File: src/rtl/golden_run_sequencer_if.sv
// rtl/golden_run_sequencer_if.sv - campaign-controller <-> run sequencer bus (GOLDEN_CMP_EN adds compare ports)
interface golden_run_sequencer_if #(
  parameter int PORT_WIDTH = 8,
  parameter int NUM_PORTS  = 3,
  parameter int CNT_WIDTH  = 16
);
  logic                            start;
  logic [NUM_PORTS*PORT_WIDTH-1:0] ports_in;
  logic                            dut_reset;
  logic                            busy;
  logic                            done;
  logic [CNT_WIDTH-1:0]            cycle_count;
  logic [31:0]                     signature;
`ifdef GOLDEN_CMP_EN
  logic [31:0]                     expected_sig;
  logic                            mismatch;

  modport master (output start, ports_in, expected_sig,
                  input  dut_reset, busy, done, cycle_count, signature, mismatch);
  modport slave  (input  start, ports_in, expected_sig,
                  output dut_reset, busy, done, cycle_count, signature, mismatch);
`else
  modport master (output start, ports_in,
                  input  dut_reset, busy, done, cycle_count, signature);
  modport slave  (input  start, ports_in,
                  output dut_reset, busy, done, cycle_count, signature);
`endif
endinterface

File: src/rtl/golden_run_sequencer.sv
// rtl/golden_run_sequencer.sv - core reset phase sequencer with 32-bit MISR signature; GOLDEN_CMP_EN adds golden compare
module golden_run_sequencer #(
  parameter int PORT_WIDTH  = 8,
  parameter int NUM_PORTS   = 3,
  parameter int PRE_CYCLES  = 1,
  parameter int RUN_CYCLES  = 100,
  parameter int HOLD_CYCLES = 900,
  parameter int CNT_WIDTH   = 16
) (
  input  logic                  clock,
  input  logic                  reset,
  golden_run_sequencer_if.slave bus
);
  if (NUM_PORTS * PORT_WIDTH > 32) begin : g_width_err
    $error("NUM_PORTS*PORT_WIDTH must not exceed 32");
  end
  if (PRE_CYCLES < 1 || RUN_CYCLES < 1 || HOLD_CYCLES < 0 ||
      PRE_CYCLES >= (1 << CNT_WIDTH) || RUN_CYCLES >= (1 << CNT_WIDTH) ||
      HOLD_CYCLES >= (1 << CNT_WIDTH)) begin : g_cycles_err
    $error("illegal *_CYCLES parameter");
  end

  typedef enum logic [2:0] {S_IDLE, S_PRE, S_RUN, S_HOLD, S_DONE} state_t;

  localparam logic [31:0]          POLY    = 32'h04C11DB7;
  localparam logic [CNT_WIDTH-1:0] PRE_LD  = CNT_WIDTH'(PRE_CYCLES - 1);
  localparam logic [CNT_WIDTH-1:0] RUN_LD  = CNT_WIDTH'(RUN_CYCLES - 1);
  localparam logic [CNT_WIDTH-1:0] HOLD_LD = CNT_WIDTH'((HOLD_CYCLES == 0) ? 0 : HOLD_CYCLES - 1);
  localparam logic [CNT_WIDTH-1:0] CNT_MAX = '1;
  localparam logic [CNT_WIDTH-1:0] CNT_ONE = CNT_WIDTH'(1);

  state_t               r_state, w_state_nxt;
  logic [CNT_WIDTH-1:0] r_phase_cnt, w_phase_nxt;
  logic [CNT_WIDTH-1:0] r_cycle_count, w_cycle_nxt;
  logic [31:0]          r_sig, w_sig_nxt, w_misr;
  logic                 r_dut_reset, r_busy, r_done;

  assign w_misr = {r_sig[30:0], 1'b0} ^ (r_sig[31] ? POLY : 32'h0) ^ 32'(bus.ports_in);

  always_comb begin
    w_state_nxt = r_state;
    w_phase_nxt = r_phase_cnt;
    w_cycle_nxt = r_cycle_count;
    w_sig_nxt   = r_sig;
    case (r_state)
      S_IDLE, S_DONE: begin
        if (bus.start) begin
          w_sig_nxt   = 32'hFFFF_FFFF;
          w_cycle_nxt = '0;
          w_phase_nxt = PRE_LD;
          w_state_nxt = S_PRE;
        end
      end
      S_PRE: begin
        if (r_phase_cnt == '0) begin
          w_phase_nxt = RUN_LD;
          w_state_nxt = S_RUN;
        end else begin
          w_phase_nxt = r_phase_cnt - CNT_ONE;
        end
      end
      S_RUN: begin
        w_sig_nxt = w_misr;
        if (r_cycle_count != CNT_MAX) w_cycle_nxt = r_cycle_count + CNT_ONE;
        if (r_phase_cnt == '0) begin
          w_phase_nxt = HOLD_LD;
          w_state_nxt = (HOLD_CYCLES == 0) ? S_DONE : S_HOLD;
        end else begin
          w_phase_nxt = r_phase_cnt - CNT_ONE;
        end
      end
      S_HOLD: begin
        if (r_phase_cnt == '0) w_state_nxt = S_DONE;
        else                   w_phase_nxt = r_phase_cnt - CNT_ONE;
      end
      default: w_state_nxt = S_IDLE;
    endcase
  end

  // Status flags are decoded from the next state so they line up with the state register.
  always_ff @(posedge clock or negedge reset) begin
    if (!reset) begin
      r_state       <= S_IDLE;
      r_phase_cnt   <= '0;
      r_cycle_count <= '0;
      r_sig         <= 32'hFFFF_FFFF;
      r_dut_reset   <= 1'b1;
      r_busy        <= 1'b0;
      r_done        <= 1'b0;
    end else begin
      r_state       <= w_state_nxt;
      r_phase_cnt   <= w_phase_nxt;
      r_cycle_count <= w_cycle_nxt;
      r_sig         <= w_sig_nxt;
      r_dut_reset   <= (w_state_nxt != S_RUN);
      r_busy        <= (w_state_nxt == S_PRE) || (w_state_nxt == S_RUN) || (w_state_nxt == S_HOLD);
      r_done        <= (w_state_nxt == S_DONE);
    end
  end

`ifdef GOLDEN_CMP_EN
  logic r_mismatch;

  // Compare the final signature as it is written, so HOLD_CYCLES=0 needs no extra cycle.
  always_ff @(posedge clock or negedge reset) begin
    if (!reset) begin
      r_mismatch <= 1'b0;
    end else if (w_state_nxt == S_DONE && r_state != S_DONE) begin
      r_mismatch <= (w_sig_nxt != bus.expected_sig);
    end else if (w_state_nxt == S_PRE) begin
      r_mismatch <= 1'b0;
    end
  end

  assign bus.mismatch = r_mismatch;
`endif

  assign bus.dut_reset   = r_dut_reset;
  assign bus.busy        = r_busy;
  assign bus.done        = r_done;
  assign bus.cycle_count = r_cycle_count;
  assign bus.signature   = r_sig;
endmodule

File: src/flat_wrapper.sv
// flat-port wrapper written by rule: the top's interface ports become plain ports
module golden_run_sequencer_flat 
#(
  parameter int PORT_WIDTH  = 8,
  parameter int NUM_PORTS   = 3,
  parameter int PRE_CYCLES  = 1,
  parameter int RUN_CYCLES  = 100,
  parameter int HOLD_CYCLES = 900,
  parameter int CNT_WIDTH   = 16
)
  (clock, reset, bus_start, bus_ports_in, bus_dut_reset, bus_busy, bus_done, bus_cycle_count, bus_signature);
  golden_run_sequencer_if #(.PORT_WIDTH(PORT_WIDTH), .NUM_PORTS(NUM_PORTS), .CNT_WIDTH(CNT_WIDTH)) bus_i ();
  input  logic clock;
  input  logic reset;
  input wire logic [$bits(bus_i.start)-1:0] bus_start;
  input wire logic [$bits(bus_i.ports_in)-1:0] bus_ports_in;
  output wire logic [$bits(bus_i.dut_reset)-1:0] bus_dut_reset;
  output wire logic [$bits(bus_i.busy)-1:0] bus_busy;
  output wire logic [$bits(bus_i.done)-1:0] bus_done;
  output wire logic [$bits(bus_i.cycle_count)-1:0] bus_cycle_count;
  output wire logic [$bits(bus_i.signature)-1:0] bus_signature;
  assign bus_i.start = bus_start;
  assign bus_i.ports_in = bus_ports_in;
  assign bus_dut_reset = bus_i.dut_reset;
  assign bus_busy = bus_i.busy;
  assign bus_done = bus_i.done;
  assign bus_cycle_count = bus_i.cycle_count;
  assign bus_signature = bus_i.signature;
  golden_run_sequencer #(.PORT_WIDTH(PORT_WIDTH), .NUM_PORTS(NUM_PORTS), .PRE_CYCLES(PRE_CYCLES), .RUN_CYCLES(RUN_CYCLES), .HOLD_CYCLES(HOLD_CYCLES), .CNT_WIDTH(CNT_WIDTH)) u_core (.clock(clock), .reset(reset), .bus(bus_i));
endmodule
File: config.mk
export PLATFORM = ihp-sg13g2
export DESIGN_NAME = golden_run_sequencer_flat
export DESIGN_NICKNAME = d
export VERILOG_FILES = /design/src/rtl/golden_run_sequencer_if.sv /design/src/rtl/golden_run_sequencer.sv /design/src/flat_wrapper.sv
export SDC_FILE = /design/constraint.sdc
export NUM_CORES = 1
export LEC_CHECK = 0
export BUFFER_PORTS_ARGS = -buffer_cell sg13g2_buf_2
export CAP_MARGIN = 20
export CORE_MARGIN = 25
export CORE_UTILIZATION = 45
export DETAILED_ROUTE_END_ITERATION = 16
export PLACE_DENSITY = 0.66
export SLEW_MARGIN = 20
export SYNTH_ARGS = -nofsm -noshare
export SYNTH_HDL_FRONTEND = slang
export SYNTH_SLANG_ARGS = --single-unit
File: constraint.sdc
create_clock -name clock -period 2.75 [get_ports clock]
set_input_delay 0.55 -clock clock [delete_from_list [all_inputs] [get_ports clock]]
set_output_delay 0.55 -clock clock [all_outputs]
set_load 0.01 [all_outputs]
==> results of run 1 <==
## cell usage after synthesis (2+ instances only)
cell	number
xor2_1	26
a21o_1	17
nor4_2	3
nand2_1	16
or2_1	6
o21ai_1	19
nand4_1	8
nor4_1	5
nand2b_1	5
nor2b_1	2
and3_1	3
or2_2	2
buf_1	12
xnor2_1	15
nor3_1	9
inv_1	74
nand3b_1	3
or3_1	2
or4_1	2
dfrbpq_1	69
mux2_1	3
a21oi_1	19
and2_1	5
nand3_1	19
nor2_1	16
a22oi_1	35
## cell families after synthesis
family / after synthesis / share of synthesized area [%]
buffers and inverters: 89 / 8.22
flip-flops: 69 / 51.5
multiplexers: 3 / 0.830
AO/OA/AOI/OAI: 91 / 14.6
XOR/XNOR: 41 / 9.08
AND/OR/NAND/NOR: 108 / 15.8
## registers in the layout (all words and copies together), names as in the netlist
register                count
u_core.bus.signature       32
u_core.r_state              2
u_core.bus.dut_reset        1
u_core.bus.done             1
u_core.bus.cycle_count     16
u_core.r_phase_cnt         16
u_core.bus.busy             1
## per-layer routing
metal	part of all wire (%)	vias up
Metal4	0.99	0
Metal3	50	21
Metal5	0	-
Metal1	-	1631
Metal2	49	1451
## stage by stage
step / std cells / cell area (um2) / setup WS [ps] / hold slack, ps
detailed placement: 491 / 7330 / 1130 / 296
finish: 519 / 7780 / 1160 / 315
CTS: 519 / 7780 / 1170 / 311
global placement: 491 / 7330 / 1180 / 303
floorplan: 401 / 6560 / 1370 / 280
global route: 519 / 7780 / 993 / 331
## how the worst max path moves through the flow
stage | start | endpoint | slack [ps]
final | u_core.r_phase_cnt[9] | u_core.r_phase_cnt[3] | 1160
after global routing | u_core.r_phase_cnt[9] | u_core.r_phase_cnt[3] | 990
after CTS | u_core.r_phase_cnt[9] | u_core.r_phase_cnt[0] | 1170
after detailed placement | bus_start | u_core.bus.signature[22] | 1130
after global placement | bus_start | u_core.bus.signature[16] | 1180
after floorplan | u_core.r_phase_cnt[0] | u_core.r_phase_cnt[0] | 1370
## power by group
group	total, uW	switching (uW)	internal, uW
Combinational	879	483	395
Clock	729	279	450
Sequential	1940	184	1760
Total	3550	946	2600
## cells in the final DEF, fill, tap and decap left out, types with 5 or more instances in the layout
master,synthesis,layout
a22oi_1,35,35
and2_1,5,5
dfrbpq_1,69,69
buf_1,12,27
nor4_1,5,5
o21ai_1,19,19
or2_1,6,6
xor2_1,26,26
a21o_1,17,17
a21oi_1,19,19
nor2_1,16,16
buf_2,0,77
nor3_1,9,9
nand3_1,19,19
buf_8,1,16
inv_1,74,85
nand4_1,8,8
xnor2_1,15,15
nand2b_1,5,5
nand2_1,16,16
## final cells by class
class | instances | area (um2) | share of cell area, %
multi-input combinational | 243 | 2640 | 33.9
sequential | 69 | 3380 | 43.4
timing repair buffer | 104 | 894 | 11.5
clock inverter | 11 | 59.9 | 0.770
clock buffer | 17 | 392 | 5.04
inverter | 75 | 414 | 5.32
## worst max-delay path: cells and delay by family (launching register included)
kind	cells	cell delay, ps
AND/OR/NAND/NOR	4	940
buffers and inverters	1	170
AO/OA/AOI/OAI	1	140
flip-flops	1	220
==> metrics.md, run 1 <==
| Metric | Value |
|---|---|
| Status | complete, but fails checks |
| Failing checks | max-fanout violations |
| Initial antenna violation count | 0 |
| Post-CTS sizing | 0 |
| Metal2 Resource Use GR | between 10% and 20% |
| Sequential-to-total area share from yosys stat | 51.5% |
| Vias in the first global route | approximately 3400 |
| Vias/cell | about 6 |
| Mapped Nets | between 400 and 500 |
| Pin count of the biggest net entering global routing | 17 |
| Total power draw | 3550 uW |
| RSZ-0062 raised after global routing | false |
| Setup-failing EPs final | 0 |
| Hold path start | u_core.bus.done |
| Max-fanout violation count | 1 |
| Metal4 WL | approximately 130 um |
| Core footprint | 0.0141 mm2 |
| Metal3 usage | 10.9% |
| Clock Sink Count | 69 |
| GR Layer Usage Metal4 | 0.0312% |
| Detailed placer's ending HPWL | just over 10 mm |
| GR peak layer | Metal2 |
| Worst slew pin tran | between 300 and 400 ps |
| CTS tree | done |
| CP Launch Type | flip-flop |
| Metal2 Wirelength | ~6.3 mm |
| H-tree lvl count | 4 |
| FF+latch count, synth | between 60 and 70 |
| Post-Route WL | ~13 mm |
| Critical-path cell list | nor4_1 > nand3_1 > nor4_2 > or2_1 > buf_1 > a21o_1 |
| Via Count | about 3100 |
| Synth top area share | 51.5% |
| Max-slew violation count | 0 |
| Setup bufs post-CTS | 0 |
| Fin nets | ~540 |
| Pleak | roughly 0.43 uW |
| Row count | 31 |
| Final period utilization | between 50% and 60% |
| Skew-Pair Late Insertion Delay | ~330 ps |
| R2r endpoint | u_core.r_phase_cnt[3] |
| Drt first pass iters | 4 |
| Filler cells | slightly below 800 |
| GPL Wtd Cong | ~0.55 |
| Cell accounting for the most synthesized area | dfrbpq_1 |
| Warnings, synthesis | 1 |
| Die area | 0.0291 mm2 |
| Max clock buf depth | 2 |
| Critical path class | flip-flop to flip-flop |
| Clk slew on worst S/H paths | 30 ps |
| WHS Path Cells | 1 |
| Synth Instances | ~400 |
| Share of layout cells above drive strength 1 | around a fifth |
| Tmin final | 1590 ps |
| Grt total ovfl | 0 |
| Fmax | approximately 630 MHz |
| First-pass GRT wire length | between 20 and 25 mm |
| Top Ports | about 80 |
| Tot GR Track Use | between 6 and 7% |
| Clk_skew | between 4 and 5 ps |
| Reg2reg setup slack | roughly 1200 ps |
| Cell Area, Synth | 0.00656 mm2 |
| Initial drt markers | 106 |
| Height of the die | ~170 um |
| Max Cap Violations | 0 |
| Area growth syn-to-layout | 18.6% |
| Syn Area/Cell | roughly 16 um2 |
| WP data arrival | ~1800 ps |
| Netlist cell types | 32 |
| Cell Pwr Density | approximately 460 mW/mm2 |
| DR WL Metal3 | approximately 6.4 mm |
| Setup TNS | 0 ps |
| Die Wd | roughly 170 um |
| Routed Antenna Nets | 0 |
| # DRC | 0 |
| Synth top area cells | dfrbpq_1, inv_1, a22oi_1 |
| Final core utilization | a little under three fifths |
| CTS buffer count | 17 |
| Hold Crit Endpoint | u_core.r_state[1] |
| Root Driver | buf_4 |
| Antenna diodes | 0 |
| Cell count of the worst reg-to-reg path | 6 |
| Worst vdd ir | 3.70 mV |
| R2R Path Start | u_core.r_phase_cnt[9] |
| Worst path slowest cell | nor4_2 |
| Final Hold Fails | 0 |
| Buffers on Ports | slightly below 80 |
| Routed length per instance | between 20 and 25 um |
| Worst Setup End Kind | flip-flop |
| Hold crit path type | flip-flop to flip-flop |
| Top_reg_cell synth | dfrbpq_1 |
| # Taps | 0 |
| Worst slew margin relative to its limit | 86.3% |
| Crit Path Max Fanout | 7 |
| Initial Utilization | 46.6% |
| WP data required | about 3000 ps |
| Slowest cell delay on critical path | slightly above 300 ps |
| Hold_buf cts | 0 |
Power figures use the tool's default switching activity.
==> run 2, diff against run 1 <==
Clock period 2.75 ns to 1.62 ns, I/O delays scaled along.
==> run 2 against run 1 <==
Effect of this change:
- sequential power rose by 70%
- first-iteration DRC count rose by 73%
- clock skew fell by 0.77 ps
- register-to-register slack got worse by 980 ps
- worst setup slack got worse by 980 ps
- critical path type unchanged
- the run still ends with max-fanout violations unresolved
- highest routed layer unchanged
- hold slack got worse by 110 ps
- sequential cell count did not move
==> metrics.md, run 2 (same netlist as run 1, synthesis figures left out) <==
| Metric | Value |
|---|---|
| Vias in the first global route | 3226 (was 3356) |
| Worst Setup End Kind | flip-flop (unchanged) |
| Worst slew pin tran | 340 ps (was 345 ps) |
| Core footprint | 0.0141 mm2 (unchanged) |
| Worst slew margin relative to its limit | 86.4% (was 86.3%) |
| Initial drt markers | 183 (was 106) |
| Comb power frac | 25.3% (was 24.8%) |
| Highest-count cells in the layout ignoring fill and taps | inv_1, buf_2, dfrbpq_1 (unchanged) |
| Row count | 31 (unchanged) |
| Routed Antenna Nets | 0 (unchanged) |
| RSZ-0062 raised after global routing | false (unchanged) |
| Die Wd | 171 um (unchanged) |
| Clk slew on worst S/H paths | 30 ps (about the same) |
| Pleak | 0.425 uW (was 0.431 uW) |
| Switching Fraction | 26.7% (about the same) |
| Status | complete, but fails checks (unchanged) |
| WP data arrival | 1650 ps (was 1800 ps) |
| Internal Power | 4450 uW (was 2600 uW) |
| WP data required | 1830 ps (was 2960 ps) |
| Max Cap Violations | 0 (unchanged) |
| Fin nets | 549 (was 537) |
| Root Driver | buf_4 (unchanged) |
| CTS tree | done (unchanged) |
| Via Count | 3189 (was 3103) |
| Clk network pwr share | 20.4% (was 20.5%) |
| Failing checks | max-fanout violations (unchanged) |
| Setup-failing EPs final | 0 (unchanged) |
| Area growth syn-to-layout | 20.4% (was 18.6%) |
| Initial antenna violation count | 0 (unchanged) |
| Hold_buf cts | 0 (unchanged) |
| Worst setup margin | 184 ps (was 1160 ps) |
| Cell Pwr Density | 768 mW/mm2 (was 456 mW/mm2) |
| Worst vdd ir | 12.2 mV (was 3.70 mV) |
| Drt first pass iters | 4 (unchanged) |
| Skew-Pair Late Insertion Delay | 330 ps (about the same) |
| # Taps | 0 (unchanged) |
| Max clock buf depth | 2 (unchanged) |
| Vias/cell | 6.01 (was 5.98) |
| Pre-CTS setup slack | 200 ps (was 1130 ps) |
| Final core utilization | 56.2% (was 55.3%) |
| Sw power | 1620 uW (was 946 uW) |
| Initial Utilization | 46.6% (unchanged) |
| Pin count of the biggest net entering global routing | 17 (unchanged) |
| Setup TNS | 0 ps (unchanged) |
| Antenna diodes | 0 (unchanged) |
| Buffers on Ports | 77 (unchanged) |
| Height of the die | 171 um (unchanged) |
| Post-CTS sizing | 0 (unchanged) |
| Share of layout cells above drive strength 1 | 20.2% (was 19.5%) |
| First-pass GRT wire length | 20.3 mm (was 20.6 mm) |
| Hold crit path type | input port to async pin (was flip-flop to flip-flop) |
| Setup bufs post-CTS | 0 (unchanged) |
| Fmax | 697 MHz (was 630 MHz) |
| Max-slew violation count | 0 (unchanged) |
| Metal2 Wirelength | 6.63 mm (was 6.32 mm) |
| DR WL Metal3 | 6.19 mm (was 6.43 mm) |
| CP Launch Type | flip-flop (unchanged) |
| Routed length per instance | 24.8 um (about the same) |
| Clk_skew | 3.96 ps (was 4.74 ps) |
| H-tree lvl count | 4 (unchanged) |
| CTS buffer count | 17 (unchanged) |
| Max-fanout violation count | 1 (unchanged) |
| Metal4 WL | 336 um (was 127 um) |
| Critical path class | flip-flop to flip-flop (unchanged) |
| Die area | 0.0291 mm2 (unchanged) |
| Crit Path Max Fanout | 8 (was 7) |
| Final Hold Fails | 0 (unchanged) |
| Post-Route WL | 13.2 mm (was 12.9 mm) |
| Tmin final | 1440 ps (was 1590 ps) |
| Max reg flops | 32 (unchanged) |
| Share of power burned in registers | 54.3% (was 54.7%) |
| # DRC | 0 (unchanged) |
| Clock Sink Count | 69 (unchanged) |
| Top Ports | 78 (unchanged) |
| Detailed placer's ending HPWL | 10.3 mm (was 10.1 mm) |
| Commonest non-fill, non-tap cell in the layout | inv_1 (unchanged) |
| Final period utilization | 88.6% (was 57.7%) |
| Grt total ovfl | 0 (unchanged) |
| GPL Wtd Cong | 0.552 (was 0.551) |
| Tot GR Track Use | 6.14% (about the same) |
run 2: per-layer routing:
metal | up-vias | track usage, % | part of all wire (%)
Metal1 | 1659 | - | -
Metal2 | 1482 | 15.0 | 50
Metal3 | 48 | 10.0 | 47
Metal4 | 0 | 0.0935 | 2.6
Metal5 | - | 0 | 0
run 2: path summary, 6_finish.rpt:
kind / to / slack, ps / from / cells past startpoint
max: u_core.bus.signature[28] / 180 / u_core.r_state[1] / 7
min: u_core.bus.cycle_count[5] / 210 / reset / 1
max reg2reg: u_core.bus.signature[28] / 180 / u_core.r_state[1] / 7
min reg2reg: u_core.bus.cycle_count[3] / 310 / u_core.bus.cycle_count[3] / 2
max in group asynchronous: u_core.bus.signature[14] / 910 / reset / 3
min in group clock: u_core.bus.signature[6] / 240 / bus_ports_in[6] / 4
run 2: area by class of cell:
class                           instances  area, um2
Sequential cell                        69       3380
Fill cell                             796       6160
Inverter                               75        414
Clock inverter                         11       59.9
Timing Repair Buffer                  116       1010
Multi-Input combinational cell        243       2640
Clock buffer                           17        392
run 2: power by group through the flow:
stage / Combinational (uW) / Clock (uW) / Sequential, uW
after floorplan: 1000 / 0 / 3250
after global routing: 1720 / 1350 / 3340
after global placement: 1510 / 0 / 3300
after detailed placement: 1540 / 0 / 3320
after CTS: 1560 / 1260 / 3290
final: 1540 / 1240 / 3290
run 2: worst max-delay path: stages, from the launching register on:
cell	delay, ps
dfrbpq_1	250
nand2b_1	140
nor2_1	300
buf_2	220
buf_8	100
buf_1	150
a22oi_1	110
inv_1	40
run 2: per-stage QoR:
| stage | hold slack [ps] | cell area [um2] | instances | total power, uW |
|---|---|---|---|---|
| after floorplan | 280 | 6560 | 401 | 4250 |
| after global placement | 298 | 7430 | 501 | 4810 |
| after detailed placement | 299 | 7450 | 503 | 4860 |
| after CTS | 200 | 7900 | 531 | 6110 |
| after global routing | 186 | 7900 | 531 | 6400 |
| final | 207 | 7900 | 531 | 6070 |
==> run 3, diff against run 2 <==
Settings changed: CORE_ASPECT_RATIO from default to 0.7, REMOVE_ABC_BUFFERS from default to 1.
==> run 3 against run 2 <==
Effect of this change:
- the flow still finishes with violations (max-fanout violations)
- first-iteration DRC count is 27% lower
- clock skew is 3.8 ps higher
- combinational power hardly changed
==> metrics.md, run 3 (same netlist as run 1, synthesis figures left out) <==
| Metric | Value |
|---|---|
| Initial drt markers | 134 (was 183) |
| Antenna diodes | 0 (unchanged) |
| Pin count of the biggest net entering global routing | 17 (unchanged) |
| Max-slew violation count | 0 (unchanged) |
| Critical-path cell list | nor4_1 > nand3_1 > nor4_2 > or2_1 > buf_1 > a21o_1 (was nand2b_1 > nor2_1 > buf_2 > buf_8 > buf_1 > a22oi_1 > inv_1) |
| Share of power burned in registers | 47.4% (was 54.3%) |
| Final period utilization | 88.7% (was 88.6%) |
| Tot GR Track Use | 6.16% (was 6.14%) |
| Clk_skew | 7.80 ps (was 3.96 ps) |
| Highest-count cells in the layout ignoring fill and taps | inv_1, buf_2, dfrbpq_1 (unchanged) |
| Detailed placer's ending HPWL | 10.4 mm (was 10.3 mm) |
| Buffers on Ports | 77 (unchanged) |
| Hold crit path type | input port to async pin (unchanged) |
| DR WL Metal3 | 6.41 mm (was 6.19 mm) |
| Final Hold Fails | 0 (unchanged) |
| Sw power | 1750 uW (was 1620 uW) |
| Die Wd | 194 um (was 171 um) |
| Top Ports | 78 (unchanged) |
| Routed length per instance | 24.8 um (about the same) |
| Vias in the first global route | 3269 (was 3226) |
| Setup-failing EPs final | 0 (unchanged) |
| WP data required | 1800 ps (was 1830 ps) |
| Crit Path Max Fanout | 7 (was 8) |
| Clock Sink Count | 69 (unchanged) |
| CTS buffer count | 17 (unchanged) |
| Post-CTS sizing | 0 (unchanged) |
| Metal2 Wirelength | 6.60 mm (was 6.63 mm) |
| Die area | 0.0293 mm2 (was 0.0291 mm2) |
| Fmax | 696 MHz (was 697 MHz) |
| Initial antenna violation count | 0 (unchanged) |
| Cell Pwr Density | 841 mW/mm2 (was 768 mW/mm2) |
| Critical path class | flip-flop to flip-flop (unchanged) |
| Metal4 WL | 81 um (was 336 um) |
| Slowest cell delay on critical path | 250 ps (was 300 ps) |
| CTS tree | done (unchanged) |
| Worst vdd ir | 22.3 mV (was 12.2 mV) |
| CP Launch Type | flip-flop (unchanged) |
| GPL Wtd Cong | 0.510 (was 0.552) |
| Pleak | 0.427 uW (was 0.425 uW) |
| # DRC | 0 (unchanged) |
| Via Count | 3090 (was 3189) |
| Commonest non-fill, non-tap cell in the layout | inv_1 (unchanged) |
| Internal Power | 5200 uW (was 4450 uW) |
| Setup bufs post-CTS | 0 (unchanged) |
| Grt total ovfl | 0 (unchanged) |
| CP Buf/Inv Count | 1 (was 4) |
| Worst Setup End Kind | flip-flop (unchanged) |
| Max reg flops | 32 (unchanged) |
| H-tree lvl count | 4 (unchanged) |
| Row count | 26 (was 31) |
| Skew-Pair Late Insertion Delay | 290 ps (was 330 ps) |
| # Taps | 0 (unchanged) |
| Failing checks | max-fanout violations (unchanged) |
| Clk slew on worst S/H paths | 30 ps (about the same) |
| Routed Antenna Nets | 0 (unchanged) |
| Initial Utilization | 46.5% (was 46.6%) |
| Vias/cell | 5.86 (was 6.01) |
| First-pass GRT wire length | 20.4 mm (was 20.3 mm) |
| Max Cap Violations | 0 (unchanged) |
| Worst slew margin relative to its limit | 85.9% (was 86.4%) |
| Worst path slowest cell | nand3_1 (was nor2_1) |
| Comb power frac | 22.4% (was 25.3%) |
| Post-Route WL | 13.1 mm (was 13.2 mm) |
| Share of layout cells above drive strength 1 | 20.7% (was 20.2%) |
| Fin nets | 545 (was 549) |
| Root Driver | buf_8 (was buf_4) |
| Area growth syn-to-layout | 26.1% (was 20.4%) |
| Max-fanout violation count | 1 (unchanged) |
| Hold_buf cts | 0 (unchanged) |
| WP data arrival | 1610 ps (was 1650 ps) |
| Drt first pass iters | 4 (unchanged) |
| Core footprint | 0.0141 mm2 (about the same) |
| Filler cells | 713 (was 796) |
| RSZ-0062 raised after global routing | false (unchanged) |
| Top Metal Used | Metal4 (unchanged) |
| Switching Fraction | 25.2% (was 26.7%) |
| Hold Slack | 273 ps (was 207 ps) |
| Max clock buf depth | 2 (unchanged) |
| Worst slew pin tran | 353 ps (was 340 ps) |
| Final core utilization | 58.6% (was 56.2%) |
| Clk network pwr share | 30.2% (was 20.4%) |
| Tmin final | 1440 ps (about the same) |
| Status | complete, but fails checks (unchanged) |
| Height of the die | 151 um (was 171 um) |
| Top Family by Delay on Critical Path | simple AND/OR/NAND/NOR gates (was buffers and inverters) |
[run 3: changes by cell type in the layout (fill, tap and decap cells not counted), sizes merged]
cell,delta
buf,-4
[run 3: layer usage]
metal | vias up | global-route usage (%)
Metal1 | 1643 | -
Metal2 | 1425 | 14.3
Metal3 | 22 | 10.7
Metal4 | 0 | 0
Metal5 | - | 0
[run 3: area by class of cell]
type | instances | area (um2) | area share, %
clock inverter | 11 | 59.9 | 0.724
inverter | 75 | 414 | 5.00
clock buffer | 17 | 749 | 9.06
multi-input combinational | 243 | 2640 | 31.9
timing repair buffer | 112 | 1030 | 12.4
sequential | 69 | 3380 | 40.9
[run 3: final timing paths]
check,from,end,slack (ps),cells after the start
setup / recovery,u_core.r_phase_cnt[9],u_core.r_phase_cnt[2],180,6
hold / removal,reset,u_core.bus.signature[29],270,1
setup reg to reg,u_core.r_phase_cnt[9],u_core.r_phase_cnt[2],180,6
hold reg to reg,u_core.bus.cycle_count[3],u_core.bus.cycle_count[3],310,2
max in group asynchronous,reset,u_core.bus.cycle_count[2],930,3
min in group clock,bus_ports_in[3],u_core.bus.signature[3],280,4
[run 3: power groups by stage]
stage,Clock (uW),Sequential [uW],Combinational (uW)
2_1_floorplan,0,3250,962
3_3_place_gp,0,3300,1540
3_5_place_dp,0,3320,1570
4_1_cts,2130,3300,1580
5_1_grt,2200,3350,1760
6_report,2100,3300,1560
[run 3: metrics by stage]
stage	area, um2	TNS (ps)	cells	power, uW	setup slack, ps
floorplan	6430	-149	387	4210	-77.6
global placement	7460	0	499	4840	266
detailed placement	7460	0	499	4890	198
CTS	8270	0	527	7010	199
global route	8270	0	527	7310	12.8
finish	8270	0	527	6960	184
